`src/rtl/player_lane_ctrl.sv`:
```
// rtl/player_lane_ctrl.sv - lane-stepping player sprite controller with erase/draw pixel stream
module player_lane_ctrl #(
  parameter int         NUM_LANES  = 4,
  parameter int         LANE_X0    = 14,
  parameter int         LANE_PITCH = 40,
  parameter int         Y_POS      = 99,
  parameter int         SPR_W      = 8,
  parameter int         SPR_H      = 8,
  parameter logic [2:0] COLOUR     = 3'b111
) (
  input  logic                         clock,
  input  logic                         resetn,
  input  logic                         aP,
  input  logic                         dP,
  output logic [7:0]                   x_out,
  output logic [6:0]                   y_out,
  output logic [2:0]                   colour_out,
  output logic                         plot,
  output logic [$clog2(NUM_LANES)-1:0] lane_out,
  output logic                         busy
);

  localparam int LW = $clog2(NUM_LANES);
  localparam logic [LW-1:0] LANE_LAST = LW'(NUM_LANES - 1);
  localparam logic [3:0]    PX_LAST   = 4'(SPR_W - 1);
  localparam logic [3:0]    PY_LAST   = 4'(SPR_H - 1);

  if (NUM_LANES < 2 || NUM_LANES > 16 || SPR_W < 1 || SPR_W > 16 || SPR_H < 1 || SPR_H > 16 ||
      LANE_X0 + (NUM_LANES - 1) * LANE_PITCH + SPR_W - 1 > 159 || Y_POS + SPR_H - 1 > 119)
  begin : g_bad_geometry
    $fatal(1, "player_lane_ctrl: parameters place the sprite outside the 160x120 playfield");
  end

  typedef enum logic [1:0] {S_INIT, S_IDLE, S_ERASE, S_DRAW} state_t;

  state_t        state, next_state;
  logic [LW-1:0] lane, next_lane;
  logic [LW-1:0] target, next_target;
  logic [3:0]    px, next_px;
  logic [3:0]    py, next_py;
  logic          prev_a, prev_d;
  logic          req_valid, req_left, req_take;
  logic          rise_a, rise_d, new_req;
  logic          streaming;
  logic [7:0]    x_pix;
  logic [6:0]    y_pix;

  // Simultaneous left+right edges cancel out and leave any pending request untouched.
  assign rise_a  = aP & ~prev_a;
  assign rise_d  = dP & ~prev_d;
  assign new_req = rise_a ^ rise_d;

  assign streaming = (state == S_ERASE) || (state == S_DRAW);
  assign x_pix     = 8'(LANE_X0) + 8'(lane) * 8'(LANE_PITCH) + {4'd0, px};
  assign y_pix     = 7'(Y_POS) + {3'd0, py};
  assign lane_out  = lane;

  always_comb begin
    next_state  = state;
    next_lane   = lane;
    next_target = target;
    next_px     = px;
    next_py     = py;
    req_take    = 1'b0;
    case (state)
      S_INIT: next_state = S_DRAW;
      S_IDLE: begin
        if (req_valid) begin
          req_take = 1'b1;
          if (req_left && lane != '0) begin
            next_target = lane - LW'(1);
            next_state  = S_ERASE;
          end else if (!req_left && lane != LANE_LAST) begin
            next_target = lane + LW'(1);
            next_state  = S_ERASE;
          end
        end
      end
      S_ERASE, S_DRAW: begin
        if (px == PX_LAST && py == PY_LAST) begin
          if (state == S_ERASE) begin
            next_lane  = target;
            next_state = S_DRAW;
          end else begin
            next_state = S_IDLE;
          end
        end else if (px == PX_LAST) begin
          next_px = 4'd0;
          next_py = py + 4'd1;
        end else begin
          next_px = px + 4'd1;
        end
      end
      default: next_state = S_INIT;
    endcase
    if (next_state != state) begin
      next_px = 4'd0;
      next_py = 4'd0;
    end
  end

  always_ff @(posedge clock) begin
    if (!resetn) begin
      state      <= S_INIT;
      lane       <= '0;
      target     <= '0;
      px         <= 4'd0;
      py         <= 4'd0;
      prev_a     <= 1'b1;
      prev_d     <= 1'b1;
      req_valid  <= 1'b0;
      req_left   <= 1'b0;
      busy       <= 1'b0;
      plot       <= 1'b0;
      colour_out <= 3'd0;
      x_out      <= 8'(LANE_X0);
      y_out      <= 7'(Y_POS);
    end else begin
      state      <= next_state;
      lane       <= next_lane;
      target     <= next_target;
      px         <= next_px;
      py         <= next_py;
      prev_a     <= aP;
      prev_d     <= dP;
      // A fresh edge wins over the request being consumed this cycle.
      if (new_req) begin
        req_valid <= 1'b1;
        req_left  <= rise_a;
      end else if (req_take) begin
        req_valid <= 1'b0;
      end
      busy       <= (next_state == S_ERASE) || (next_state == S_DRAW);
      plot       <= streaming;
      colour_out <= (state == S_DRAW) ? COLOUR : 3'd0;
      x_out      <= x_pix;
      y_out      <= y_pix;
    end
  end

endmodule

```
`config.mk`:
```
export PLATFORM = asap7
export DESIGN_NAME = player_lane_ctrl
export DESIGN_NICKNAME = d
export VERILOG_FILES = /design/src/rtl/player_lane_ctrl.sv
export SDC_FILE = /design/constraint.sdc
export NUM_CORES = 1
export LEC_CHECK = 0
export BUFFER_PORTS_ARGS = -buffer_cell BUFx2_ASAP7_75t_R
export CORE_MARGIN = 1
export CORE_UTILIZATION = 56
export CORNER = BC
export DETAILED_ROUTE_END_ITERATION = 16
export PLACE_DENSITY = 0.8
export SLEW_MARGIN = 40
export SYNTH_ARGS = -nofsm -noshare
export SYNTH_HDL_FRONTEND = slang
export SYNTH_SLANG_ARGS = --single-unit
```
`constraint.sdc`:
```
# times in ps, capacitances in fF
create_clock -name clock -period 410 [get_ports clock]
set_input_delay 61.5 -clock clock [delete_from_list [all_inputs] [get_ports clock]]
set_output_delay 61.5 -clock clock [all_outputs]
set_load 2 [all_outputs]
```
==> results of run 1 <==
[per-layer routing]
metal  vias up  global-route usage (%)
M1         557                       -
M2         661                    13.1
M3          60                    11.8
M4          21                    3.39
M5           0                    2.29
M6           0                       0
M7           -                       0
[metrics by stage]
step / hold WS (ps) / cell area (um^2) / instances / power, mW / util [%]
after floorplan: 44.3 / 22.7 / 168 / 0.149 / -
after global placement: 46.3 / 24.2 / 221 / 0.150 / 61.6
after detailed placement: 46.7 / 24.2 / 221 / 0.151 / 61.6
after CTS: 36.5 / 24.8 / 229 / 0.214 / 63.2
after global routing: 35.3 / 24.8 / 229 / 0.219 / 63.2
final: 37.6 / 24.8 / 229 / 0.213 / 63.2
[cell families (layout without fill, tap and decap cells)]
kind of cell / after synthesis / after routing / synth area share (%)
other: 1 / 2 / 0.193
AOI/OAI and AO/OA: 25 / 25 / 14.0
DFF: 33 / 33 / 42.4
xor gates and xnor gates: 10 / 10 / 7.07
and+or+nand+nor: 55 / 55 / 23.3
adders and majority gates: 2 / 2 / 1.16
buffers and inverters: 41 / 56 / 11.9
[registers in the layout (all words and copies together) (netlist names)]
| register | flops |
|---|---|
| x_out | 8 |
| y_out | 5 |
| px | 4 |
| py | 4 |
| lane_out | 2 |
| target | 2 |
| busy | 1 |
| colour_out | 1 |
| plot | 1 |
| prev_a | 1 |
| prev_d | 1 |
| req_left | 1 |
| req_valid | 1 |
| state | 1 |
[final timing paths]
path,startpoint,to,slack [ps],cells after the start
worst max register to register,px[1],py[2],218,4
worst min-delay path,aP,prev_a,38,2
worst max-delay path,lane_out[0],lane_out[0],197,2
worst min register to register,req_valid,req_valid,47,2
[final cells by class]
type	instances	area, um^2
Timing Repair Buffer	23	1.68
Clock buffer	7	0.554
Tap cell	46	1.34
Inverter	25	1.14
Fill cell	212	14.4
Clock inverter	1	0.0729
Tie cell	2	0.0875
Sequential cell	33	9.62
Multi-Input combinational cell	92	10.3
[synthesized netlist by cell type (all sizes together), types with 2 or more instances]
cell    instances
NOR2            4
OA31            4
INV            25
AND2            8
NAND2          11
AOI21           3
OA21            5
AND3            8
OAI21           2
BUF            16
NOR3            3
OR3             9
XNOR2           6
DFFHQN         33
OR4             3
AND4            4
AO21            5
XOR2            4
OA211           4
MAJ             2
OR2             5
[power by group through the flow]
stage | Sequential (mW) | Clock [mW] | Combinational (mW)
after CTS | 0.127 | 0.0685 | 0.0189
final | 0.127 | 0.0672 | 0.0188
after floorplan | 0.130 | 0 | 0.0194
after global routing | 0.127 | 0.0719 | 0.0198
after detailed placement | 0.132 | 0 | 0.0188
after global placement | 0.132 | 0 | 0.0186
==> run summary, run 1 <==
On the critical path the largest part of the delay comes from flip-flops. The DRC violation count after routing came out at 0. After synthesis, the share of flip-flops with an asynchronous set or reset is 0%. In this run the number of H-tree levels came out at 2. On the critical path, the stage with the largest delay is an instance of DFFHQNx1_ASAP7_75t_R.

Net switching is ~25% of the power. The endpoint kind of the worst setup timing path is an output pin. The clock tree from TritonCTS is done. The worst path meets setup with just under 200 ps of slack. The cell area that synthesis handed to floorplanning was 22.7 um^2.

In this run the remaining antenna-violating nets after routing total 0. The layout-stage area growth over the synthesis result is 9.39%. Summed over all nets, the half-perimeter wirelength after detailed placement is 238 um.

The share of final-layout standard cells stronger than drive strength 1 came out at between 40% and 50%. The congestion estimate from routability-driven global placement came to around 0.5. Dividing the detail-routed wire length by the instance count gives 1.35 um. The initial core utilization came out at 57.8%.

Between clock sinks in the finished design, the worst skew comes to 2.61 ps. The flow ran to the end, and the final reports show no timing, DRC or antenna violations. The overall die width is roughly 8.4 um. The nature of the critical path startpoint is a flip-flop. The proportion of power drawn by combinational gates came out at 8.8%.

Setup repair after global routing left no endpoint under its margin. Among all flip-flop cells after synthesis, the most frequent one is DFFHQNx1_ASAP7_75t_R. The core region area came out at 39.2 um^2. Counting every instance in the synthesized netlist gives 167. Power spread over the standard cell area amounts to 8580 mW/mm^2. The summed negative setup slack over all endpoints is 0 ps. The pin count of the biggest net entering global routing came out at 19. The number of buffers and inverters on the critical path is 2.

The synthesized area per cell is around 0.14 um^2. The portion of the post-synthesis area used by sequential elements is 42.4%. The first global-routing pass estimated 544 um of wire.

The number of violations reported at the end of detailed-routing iteration 0 came out at 22. Across every metal layer, demand over resource in global routing totals 6.21%. The worst min-delay path category is input pin to flip-flop.

The number of global-route vias before repair came out at 1273. From bottom edge to top edge, the die measures between 8 and 9 um. The number of inserted diodes came out at 0. The maximum vdd ir drop came out at just under 3000 uV. The routed via count is 1299. The setup slack at placement came out at approximately 220 ps.

After clock tree synthesis, the clock-pin slew on the worst setup and hold paths is between 20 and 25 ps. The number of CTS-inserted buffers came out at 5. The number of detailed-routing iterations run before antenna repair came out at 3. The required time reported for the critical path endpoint came out at approximately 350 ps. The largest single stage delay on the critical path is 62 ps. The worst pin sits at a relative slew slack of 81.3%. The count of clock tree sinks came out at 33. The max-capacitance violation count came out at 0.

The signal on the critical path passes through INVx1, BUFx2. The proportion of netlist area held by the largest area contributor came out at 42.4%. The switching power total came out at about 0.054 mW. DFFHQNx1_ASAP7_75t_R takes more of the synthesized area than any other cell. In the layout the commonest cells are DFFHQNx1_ASAP7_75t_R (33), BUFx2_ASAP7_75t_R (29), INVx1_ASAP7_75t_R (24).

Clock tree synthesis selected as its root buffer the cell BUFx2_ASAP7_75t_R. The static power due to leakage came out at 15.4 nW. The number of setup violations in the final report came out at 0. The total length of routed wires is 310 um. The total internal power came out at 0.159 mW.

The smallest clock period supported by the final layout is computed as 213 ps. Using the TritonRoute via totals, the vias-per-cell ratio works out to around 5.7. The count of buffers added on input and output ports is 23.

The largest driver fanout on the critical path is 9. The most common cell after layout, fill and taps aside is DFFHQNx1_ASAP7_75t_R. The number of distinct library cells after synthesis came out at 34.

The hold buffer count at CTS is 0. For this run, the number of Yosys warnings is 1. The wire length on M2 came out at 121 um. At the later pin of the worst-skew pair, clock insertion delay measures 37 ps. The count of pins on the block boundary is 26. For the pin with the worst max-slew slack, the measured transition is 59.9 ps. The number of nets in the final layout came out at 186. The number of hold violations in the final report came to 0. The wire length on M4 is 27 um. The critical path arrival came out at around 150 ps. The maximum operating frequency came out at ~4.7 GHz. The power share of the clock group came out at roughly a third. The portion of total power attributed to sequential cells came out at 59.6%. The start-to-end type of the worst setup path is flip-flop to output pin. The area of the die came out at 69.9 um^2.

The maximum buffer depth of the clock tree came out at 2. The total of flip-flops plus latches after synthesis came out at 33. Signal routing reaches up to M5. The number of instances resized during post-cts repair is 0. In this run the post-CTS setup repair buffer count came out at 0.

In the detailed route, the total length drawn on M3 is 146 um. Global routing finished with a remaining overflow of 0. Ranked by total cell area, the synthesized netlist is headed by DFFHQNx1_ASAP7_75t_R (42%), INVx1_ASAP7_75t_R (4.6%), NAND2x1_ASAP7_75t_R (4.2%), XNOR2x2_ASAP7_75t_R (4.2%), OA31x2_ASAP7_75t_R (3.9%). The final cycle utilization of the critical path came out at 52.0%. The number of rows created at floorplan is 23. The total count of max-transition violations in the final report came to 0.
Power figures use the tool's default switching activity.
==> inputs of run 2 (changes only) <==
- CORE_UTILIZATION: 56 -> 51
- PLACE_DENSITY: 0.8 -> 0.77
- clock period: 410 -> 190 ps (I/O delays scaled with it)
==> run summary, run 2 (synthesis gave the netlist of run 1 again) <==
The clock tree from TritonCTS was done (unchanged). The clock tree root driver cell was BUFx2_ASAP7_75t_R (unchanged). The number of instances resized during post-cts repair came out at 0 (unchanged). The number of CTS-inserted buffers came to 5 (unchanged).

The number of flip-flops in the largest register is 8 (unchanged). After layout, the minimum clock period comes to roughly 170 ps. The count of non-filler cells in the finished layout came out at 241 (was 229).

The endpoint kind of the worst setup timing path was a flip-flop (was output pin). The max-capacitance violation count came out at 0 (unchanged). The number of inserted diodes came out at 0 (unchanged). The overall power of the completed layout came out at 0.457 mW (was 0.213 mW). The sum of net half-perimeters after detailed placement was 258 um (was 238 um).

The worst min-delay path category is input pin to flip-flop (unchanged). The summed negative setup slack over all endpoints is 0 ps (unchanged). The capture point of the worst path is px[3] (was lane_out[0]).

The clock latency on the worst-skew pair came out at 37 ps (about the same). The overall die width is 8.67 um (was 8.36 um). The most common cell after layout, fill and taps aside was DFFHQNx1_ASAP7_75t_R (unchanged). Run status: finished, final reports clean (unchanged).

The critical path arrival came to 200 ps (was 152 ps). The worst reg2reg path depth is 5 (was 4). The vertical die dimension came out at 8.67 um (was 8.36 um). The number of nets with antenna violations after detailed routing was 0 (unchanged).

The final weighted congestion in routability-driven placement came out at 0.491 (was 0.504). The filler cell count in the final layout is 228 (was 212). The setup slack at placement is 18.0 ps (was 218 ps). The worst hold margin is 5.08 ps (was 37.6 ps). The headroom to the max-slew limit came to 82.0% (was 81.3%).

The largest incremental delay on the critical path is 44 ps (was 62 ps). Derived from the worst setup path, the maximum achievable clock frequency is 5.86 GHz. The number of buffers and inverters on the critical path came to 2 (unchanged). The slew of the pin with the lowest slew margin came out at 57.5 ps (was 59.9 ps). The count of pins on the block boundary came out at 26 (unchanged).

The CTS clock-pin slew for the worst setup and hold paths is 21 ps (was 22 ps). The power density over cell area came out at 17800 mW/mm^2 (was 8580 mW/mm^2). The number of hold violations in the final report came out at 0 (unchanged). The final critical path takes up 89.9% of the cycle. The required time reported for the critical path endpoint came to 220 ps (was 349 ps). The master of the slowest instance on the critical path is DFFHQNx1_ASAP7_75t_R (unchanged). The pin count of the biggest net entering global routing is 19 (unchanged). The capture instance of the worst register-to-register path was px[3] (was py[2]). The footprint of the flip-flops and latches came to 9.62 um^2 (unchanged). The routed via count is 1383 (was 1299). The largest driver fanout on the critical path is 9 (unchanged). The area of the die is 75.1 um^2 (was 69.9 um^2). The register bank with the most flops is x_out (unchanged).

The static power due to leakage came to 16.8 nW (was 15.4 nW). The number of rows created at floorplan came out at 24 (was 23). The maximum buffer depth of the clock tree is 2 (unchanged). The number of detailed-routing iterations run before antenna repair came out at 2 (was 3). The initial core utilization came to 53.1% (was 57.8%). The number of violations reported at the end of detailed-routing iteration 0 came out at 34 (was 22). The global router's overall resource usage is 5.80% (was 6.21%).

The launch point of the worst reg-to-reg path is busy (was px[1]). The cell count along the critical path came out at 5 (was 2). The number of buffers added for setup after CTS is 0 (unchanged).

The CTS H-tree depth is 2 (unchanged). The clock tree skew after final layout came out at 3.32 ps (was 2.61 ps). Largest regs: x_out (8), y_out (5) (unchanged).

CP Cell Sequence: BUFx3, INVx4, OR3x1, OA31x2, AND4x2 (was INVx1, BUFx2). The total count of max-transition violations in the final report came out at 0 (unchanged). The beginning of the critical path was busy (was lane_out[0]). The start-to-end type of the worst setup path is flip-flop to flip-flop (was flip-flop to output pin). The number of setup violations in the final report came out at 0 (unchanged).

Setup repair after global routing missed its margin: false (unchanged). The register-to-register setup slack was 19 ps (was 218 ps). The maximum vdd ir drop came to 3190 uV (was 2970 uV). The hold buffer count at CTS came out at 0 (unchanged).

The total length of routed wires was 333 um (was 310 um). The nature of the critical path startpoint is a flip-flop (unchanged). The overflow left after global routing came out at 0 (unchanged). The number of nets in the final layout came to 197 (was 186). The DRC violation count after routing came to 0 (unchanged). The global-route wire length before repair came to 571 um (was 544 um). The average via count per standard cell is 5.74 (was 5.67). The average wire per cell in the routed design came to 1.38 um (was 1.35 um). The count of buffers inserted at the top-level ports came to 23 (unchanged). The setup slack after layout came out at 19.3 ps (was 197 ps). The placed cell area came out at 25.2 um^2 (was 24.2 um^2).

The layout-stage area growth over the synthesis result is 13.6% (was 9.39%). Highest-count cells in the layout ignoring fill and taps: DFFHQNx1_ASAP7_75t_R (33), BUFx2_ASAP7_75t_R (29), INVx1_ASAP7_75t_R (24) (unchanged). The final non-filler cell area was 25.7 um^2 (was 24.8 um^2). The core region area is 42.7 um^2 (was 39.2 um^2).

The number of instances in the placed design is 234 (was 221). The number of global-route vias before repair came out at 1332 (was 1273). The share of final-layout standard cells stronger than drive strength 1 is 45.1% (was 42.1%). The combined area of the multi-input logic cells came out at 10.3 um^2 (unchanged). The critical path's top delay family is simple AND/OR/NAND/NOR gates (was flip-flops). The final standard cell utilization of the core came out at 60.3% (was 63.2%). The count of clock tree sinks came to 33 (unchanged).
==> run 2: power by group <==
part / leakage (nW) / switching [mW] / internal, mW
registers: 5.15 / 0.00305 / 0.268
logic: 11.3 / 0.0257 / 0.0219
clock network: 0.348 / 0.0841 / 0.0548
==> run 2: worst min-delay path by stage <==
stage / startpoint / end / slack, ps / cells after the start
finish: aP / prev_a / 5 / 2
global route: aP / prev_a / 3 / 2
CTS: aP / prev_a / 4 / 2
detailed placement: req_valid / req_valid / 46 / 2
global placement: aP / prev_a / 46 / 2
floorplan: aP / prev_a / 34 / 1
==> run 2: cell type report <==
cell class              count  share of cell area [%]
multi-input cells          92                    40.0
flip-flops and latches     33                    37.4
repair buffers             34                    10.2
well taps                  48                    5.44
inverters                  25                    4.42
clock buffers               7                    2.15
tie cells                   2                   0.340
==> run 2: worst register-to-register path, stage delays in order (launching register included) <==
cell and delay [ps]:
DFFHQNx1_ASAP7_75t_R 44, BUFx3_ASAP7_75t_R 20, INVx4_ASAP7_75t_R 7, OR3x1_ASAP7_75t_R 27, OA31x2_ASAP7_75t_R 39, AND4x2_ASAP7_75t_R 29
==> run 2: routing by layer <==
metal / wire [um] / up-vias / global-route usage, % / share of wire (%)
M6: 0 / 0 / 0 / 0
M7: 0 / - / 0 / 0
M4: 27 / 20 / 2.27 / 8.1
M5: 14 / 0 / 2.32 / 4.2
M2: 124 / 724 / 12.0 / 37
M1: - / 578 / - / -
M3: 166 / 61 / 11.6 / 50
==> inputs of run 3 (changes only) <==
- ABC_AREA: default -> 1
==> run summary, run 3 <==
The startpoint of the most critical hold path was dP (was aP). The final cycle utilization of the critical path was 91.5% (was 89.9%). The critical path arrival came out at 202 ps (was 200 ps).

The synthesized cell area is 23.1 um^2 (was 22.7 um^2). The CTS H-tree depth came out at 2 (unchanged). The most common cell after layout, fill and taps aside was INVx1_ASAP7_75t_R (was DFFHQNx1_ASAP7_75t_R).

The clock tree root driver cell is BUFx2_ASAP7_75t_R (unchanged). The cell type with the highest aggregate area in the netlist is DFFHQNx1_ASAP7_75t_R (unchanged). CP Cell Sequence: NOR2x2, NAND2x2, NOR2x2, AOI21x1, OAI21x1, BUFx6f, AOI21x1 (was BUFx3, INVx4, OR3x1, OA31x2, AND4x2). Largest regs: x_out (8), y_out (5) (unchanged). The overflow left after global routing came to 0 (unchanged). The endpoint with the worst hold slack is prev_d (was prev_a). The layout-stage area growth over the synthesis result came to 15.1% (was 13.6%). The total length of routed wires is 335 um (was 333 um). The final critical delay including setup and external delays is 174 ps (was 171 ps). The DRC violation count after routing is 0 (unchanged). The number of violations reported at the end of detailed-routing iteration 0 was 29 (was 34). The number of nets with antenna violations after detailed routing is 0 (unchanged). The number of flip-flops in the largest register is 8 (unchanged). The clock tree skew after final layout came out at 2.72 ps (was 3.32 ps). The endpoint kind of the worst setup timing path is a flip-flop (unchanged). The clock tree from TritonCTS is done (unchanged). Highest-count cells in the layout ignoring fill and taps: INVx1_ASAP7_75t_R (38), DFFHQNx1_ASAP7_75t_R (33), BUFx2_ASAP7_75t_R (29) (was DFFHQNx1_ASAP7_75t_R (33), BUFx2_ASAP7_75t_R (29), INVx1_ASAP7_75t_R (24)). Cell types with the highest counts after synthesis: INVx1_ASAP7_75t_R (38), DFFHQNx1_ASAP7_75t_R (33), NAND2x1_ASAP7_75t_R (21) (was DFFHQNx1_ASAP7_75t_R (33), INVx1_ASAP7_75t_R (24), NAND2x1_ASAP7_75t_R (11)).

The register-to-register setup slack is 16 ps (was 19 ps). The average wire per cell in the routed design came out at 1.28 um (was 1.38 um). The portion of the post-synthesis area used by sequential elements came out at 41.6% (was 42.4%). The hold buffer count at CTS is 0 (unchanged). The footprint of the flip-flops and latches is 9.62 um^2 (unchanged).

The power density over cell area was 17400 mW/mm^2 (was 17800 mW/mm^2). The number of nets in the final layout is 218 (was 197). The global-route wire length before repair is 583 um (was 571 um). Run status: finished, final reports clean (unchanged). The average via count per standard cell is 5.37 (was 5.74). The required time reported for the critical path endpoint came out at 218 ps (was 220 ps).

The largest incremental delay on the critical path is 53 ps (was 44 ps). The global router's overall resource usage came out at 5.84% (was 5.80%). The worst reg2reg path depth came out at 7 (was 5). The initial core utilization came out at 53.3% (was 53.1%). The maximum buffer depth of the clock tree is 2 (unchanged). The number of global-route vias before repair is 1395 (was 1332). The master of the slowest instance on the critical path is DFFHQNx1_ASAP7_75t_R (unchanged).

The register bank with the most flops was x_out (unchanged). The summed negative setup slack over all endpoints came out at 0 ps (unchanged). The count of synthesis-stage warnings from yosys is 1 (unchanged). The overall power of the completed layout came to 0.462 mW (was 0.457 mW).

The synthesized area per cell came out at 0.124 um^2 (was 0.136 um^2). The worst min-delay path category is input pin to flip-flop (unchanged). The setup slack at placement came out at 10.3 ps (was 18.0 ps). The count of clock tree sinks is 33 (unchanged).

The maximum operating frequency is 5.75 GHz (was 5.86 GHz). The launch point of the worst reg-to-reg path is py[0] (was busy). The total of flip-flops plus latches after synthesis came out at 33 (unchanged). The number of CTS-inserted buffers is 5 (unchanged). The synthesized instance count is 186 (was 167). The core region area came out at 43.4 um^2 (was 42.7 um^2). The number of distinct library cells after synthesis came out at 25 (was 34).

The slew of the pin with the lowest slew margin is 60.4 ps (was 57.5 ps). The worst hold margin is 5.82 ps (was 5.08 ps). The start-to-end type of the worst setup path was flip-flop to flip-flop (unchanged). Top cells by area in the synthesized netlist: DFFHQNx1_ASAP7_75t_R (42%), NAND2x1_ASAP7_75t_R (7.9%), INVx1_ASAP7_75t_R (7.2%), AOI21x1_ASAP7_75t_R (6.6%), NOR2x1_ASAP7_75t_R (6.4%) (was DFFHQNx1_ASAP7_75t_R (42%), INVx1_ASAP7_75t_R (4.6%), NAND2x1_ASAP7_75t_R (4.2%), XNOR2x2_ASAP7_75t_R (4.2%), OA31x2_ASAP7_75t_R (3.9%)).

The count of buffers inserted at the top-level ports is 23 (unchanged). The filler cell count in the final layout came out at 238 (was 228). The headroom to the max-slew limit is 81.1% (was 82.0%). The nature of the critical path startpoint is a flip-flop (unchanged). The number of setup violations in the final report came to 0 (unchanged).

The async set-or-reset flop fraction in the synthesized netlist came out at 0% (unchanged). The CTS clock-pin slew for the worst setup and hold paths came out at 22 ps (was 21 ps). The routed via count came out at 1406 (was 1383).

The static power due to leakage was 16.1 nW (was 16.8 nW). The pin count of the biggest net entering global routing came to 15 (was 19). The total count of max-transition violations in the final report is 0 (unchanged). The clock latency on the worst-skew pair came out at 37 ps (about the same). The final weighted congestion in routability-driven placement is 0.500 (was 0.491).

The sum of net half-perimeters after detailed placement came out at 267 um (was 258 um). The number of rows created at floorplan is 24 (unchanged). The vertical die dimension is 8.73 um (was 8.67 um).

The overall die width is 8.73 um (was 8.67 um). The share of final-layout standard cells stronger than drive strength 1 was 28.0% (was 45.1%). Setup repair after global routing missed its margin: false (unchanged).

The setup slack after layout came to 16.1 ps (was 19.3 ps). The capture instance of the worst register-to-register path is py[2] (was px[3]). The number of inserted diodes came to 0 (unchanged). The combined area of the multi-input logic cells is 11.0 um^2 (was 10.3 um^2).

The count of pins on the block boundary is 26 (unchanged). The maximum vdd ir drop is 3710 uV (was 3190 uV). The final standard cell utilization of the core is 61.4% (was 60.3%). The number of detailed-routing iterations run before antenna repair was 2 (unchanged). The most common cell in the netlist is INVx1_ASAP7_75t_R (was DFFHQNx1_ASAP7_75t_R). The worst hold path stage count is 2 (unchanged). The area of the die was 76.3 um^2 (was 75.1 um^2). The largest driver fanout on the critical path is 8 (was 9).

The dominant synthesized flop cell was DFFHQNx1_ASAP7_75t_R (unchanged). The proportion of netlist area held by the largest area contributor is 41.6% (was 42.4%). The max-capacitance violation count came out at 0 (unchanged). The number of hold violations in the final report came out at 0 (unchanged).
## run 3: cell count changes after synthesis, sizes merged, moves of 5 or more
cell,change
OAI21,+5
NOR2,+16
BUF,-7
AOI21,+10
INV,+14
XNOR2,-5
OR3,-8
NAND2,+11
NAND3,+5
AO21,+6
## run 3: worst max-delay path, delay by kind of cell, from the launching register on
family / cells / cell delay (ps)
compound gates: 3 / 41
buf+inv: 1 / 17
flops: 1 / 53
simple gates: 3 / 50
## run 3: report_power, final
group	total [mW]	internal, mW	switching [mW]
Clock	0.138	0.0548	0.0837
Combinational	0.0523	0.0202	0.0320
Sequential	0.271	0.267	0.00386
## run 3: worst max path at each step
| stage | slack [ps] | startpoint | to | cells after the start |
|---|---|---|---|---|
| floorplan | 18 | px[0] | lane_out[0] | 5 |
| global placement | 16 | py[0] | py[2] | 6 |
| detailed placement | 10 | py[0] | py[0] | 6 |
| CTS | 5 | py[0] | py[2] | 6 |
| global route | 10 | py[0] | py[2] | 7 |
| finish | 16 | py[0] | py[2] | 7 |
## run 3: routing by layer
layer,track usage [%],routed length [um],vias up
M3,11.8,165,42
M2,11.8,131,733
M7,0,0,-
M6,0,0,0
M4,3.11,27,16
M1,-,-,615
M5,1.68,11,0
## run 3: final cells by class
class | instances | share of cell area [%]
inverters | 39 | 6.46
clock buffers | 7 | 2.08
repair buffers | 29 | 8.49
multi-input cells | 104 | 41.2
well taps | 48 | 5.26
tie cells | 2 | 0.329
flip-flops and latches | 33 | 36.1
## run 3: metrics by stage
stage / area [um^2] / instances
2_1_floorplan: 23.2 / 187
3_3_place_gp: 25.9 / 254
3_5_place_dp: 25.9 / 254
4_1_cts: 26.5 / 261
5_1_grt: 26.6 / 262
6_report: 26.6 / 262
## run 3: kinds of logic after synthesis
kind of cell           count (synthesis)  share of synthesized area, %
AO/OA/AOI/OAI                         36                          16.6
XOR/XNOR                               6                          4.16
buffers and inverters                 48                          10.7
flip-flops                            33                          41.6
other                                  1                         0.189
AND/OR/NAND/NOR                       62                          26.7
## run 3: what timing repair did
| item | 4_1_cts | 5_1_grt |
|---|---|---|
| setup buffers | 0 | 1 |
| endpoints found under the setup margin | 0 | 5 |
| resized for setup | 0 | 0 |
| hold endpoints to repair | 0 | 0 |
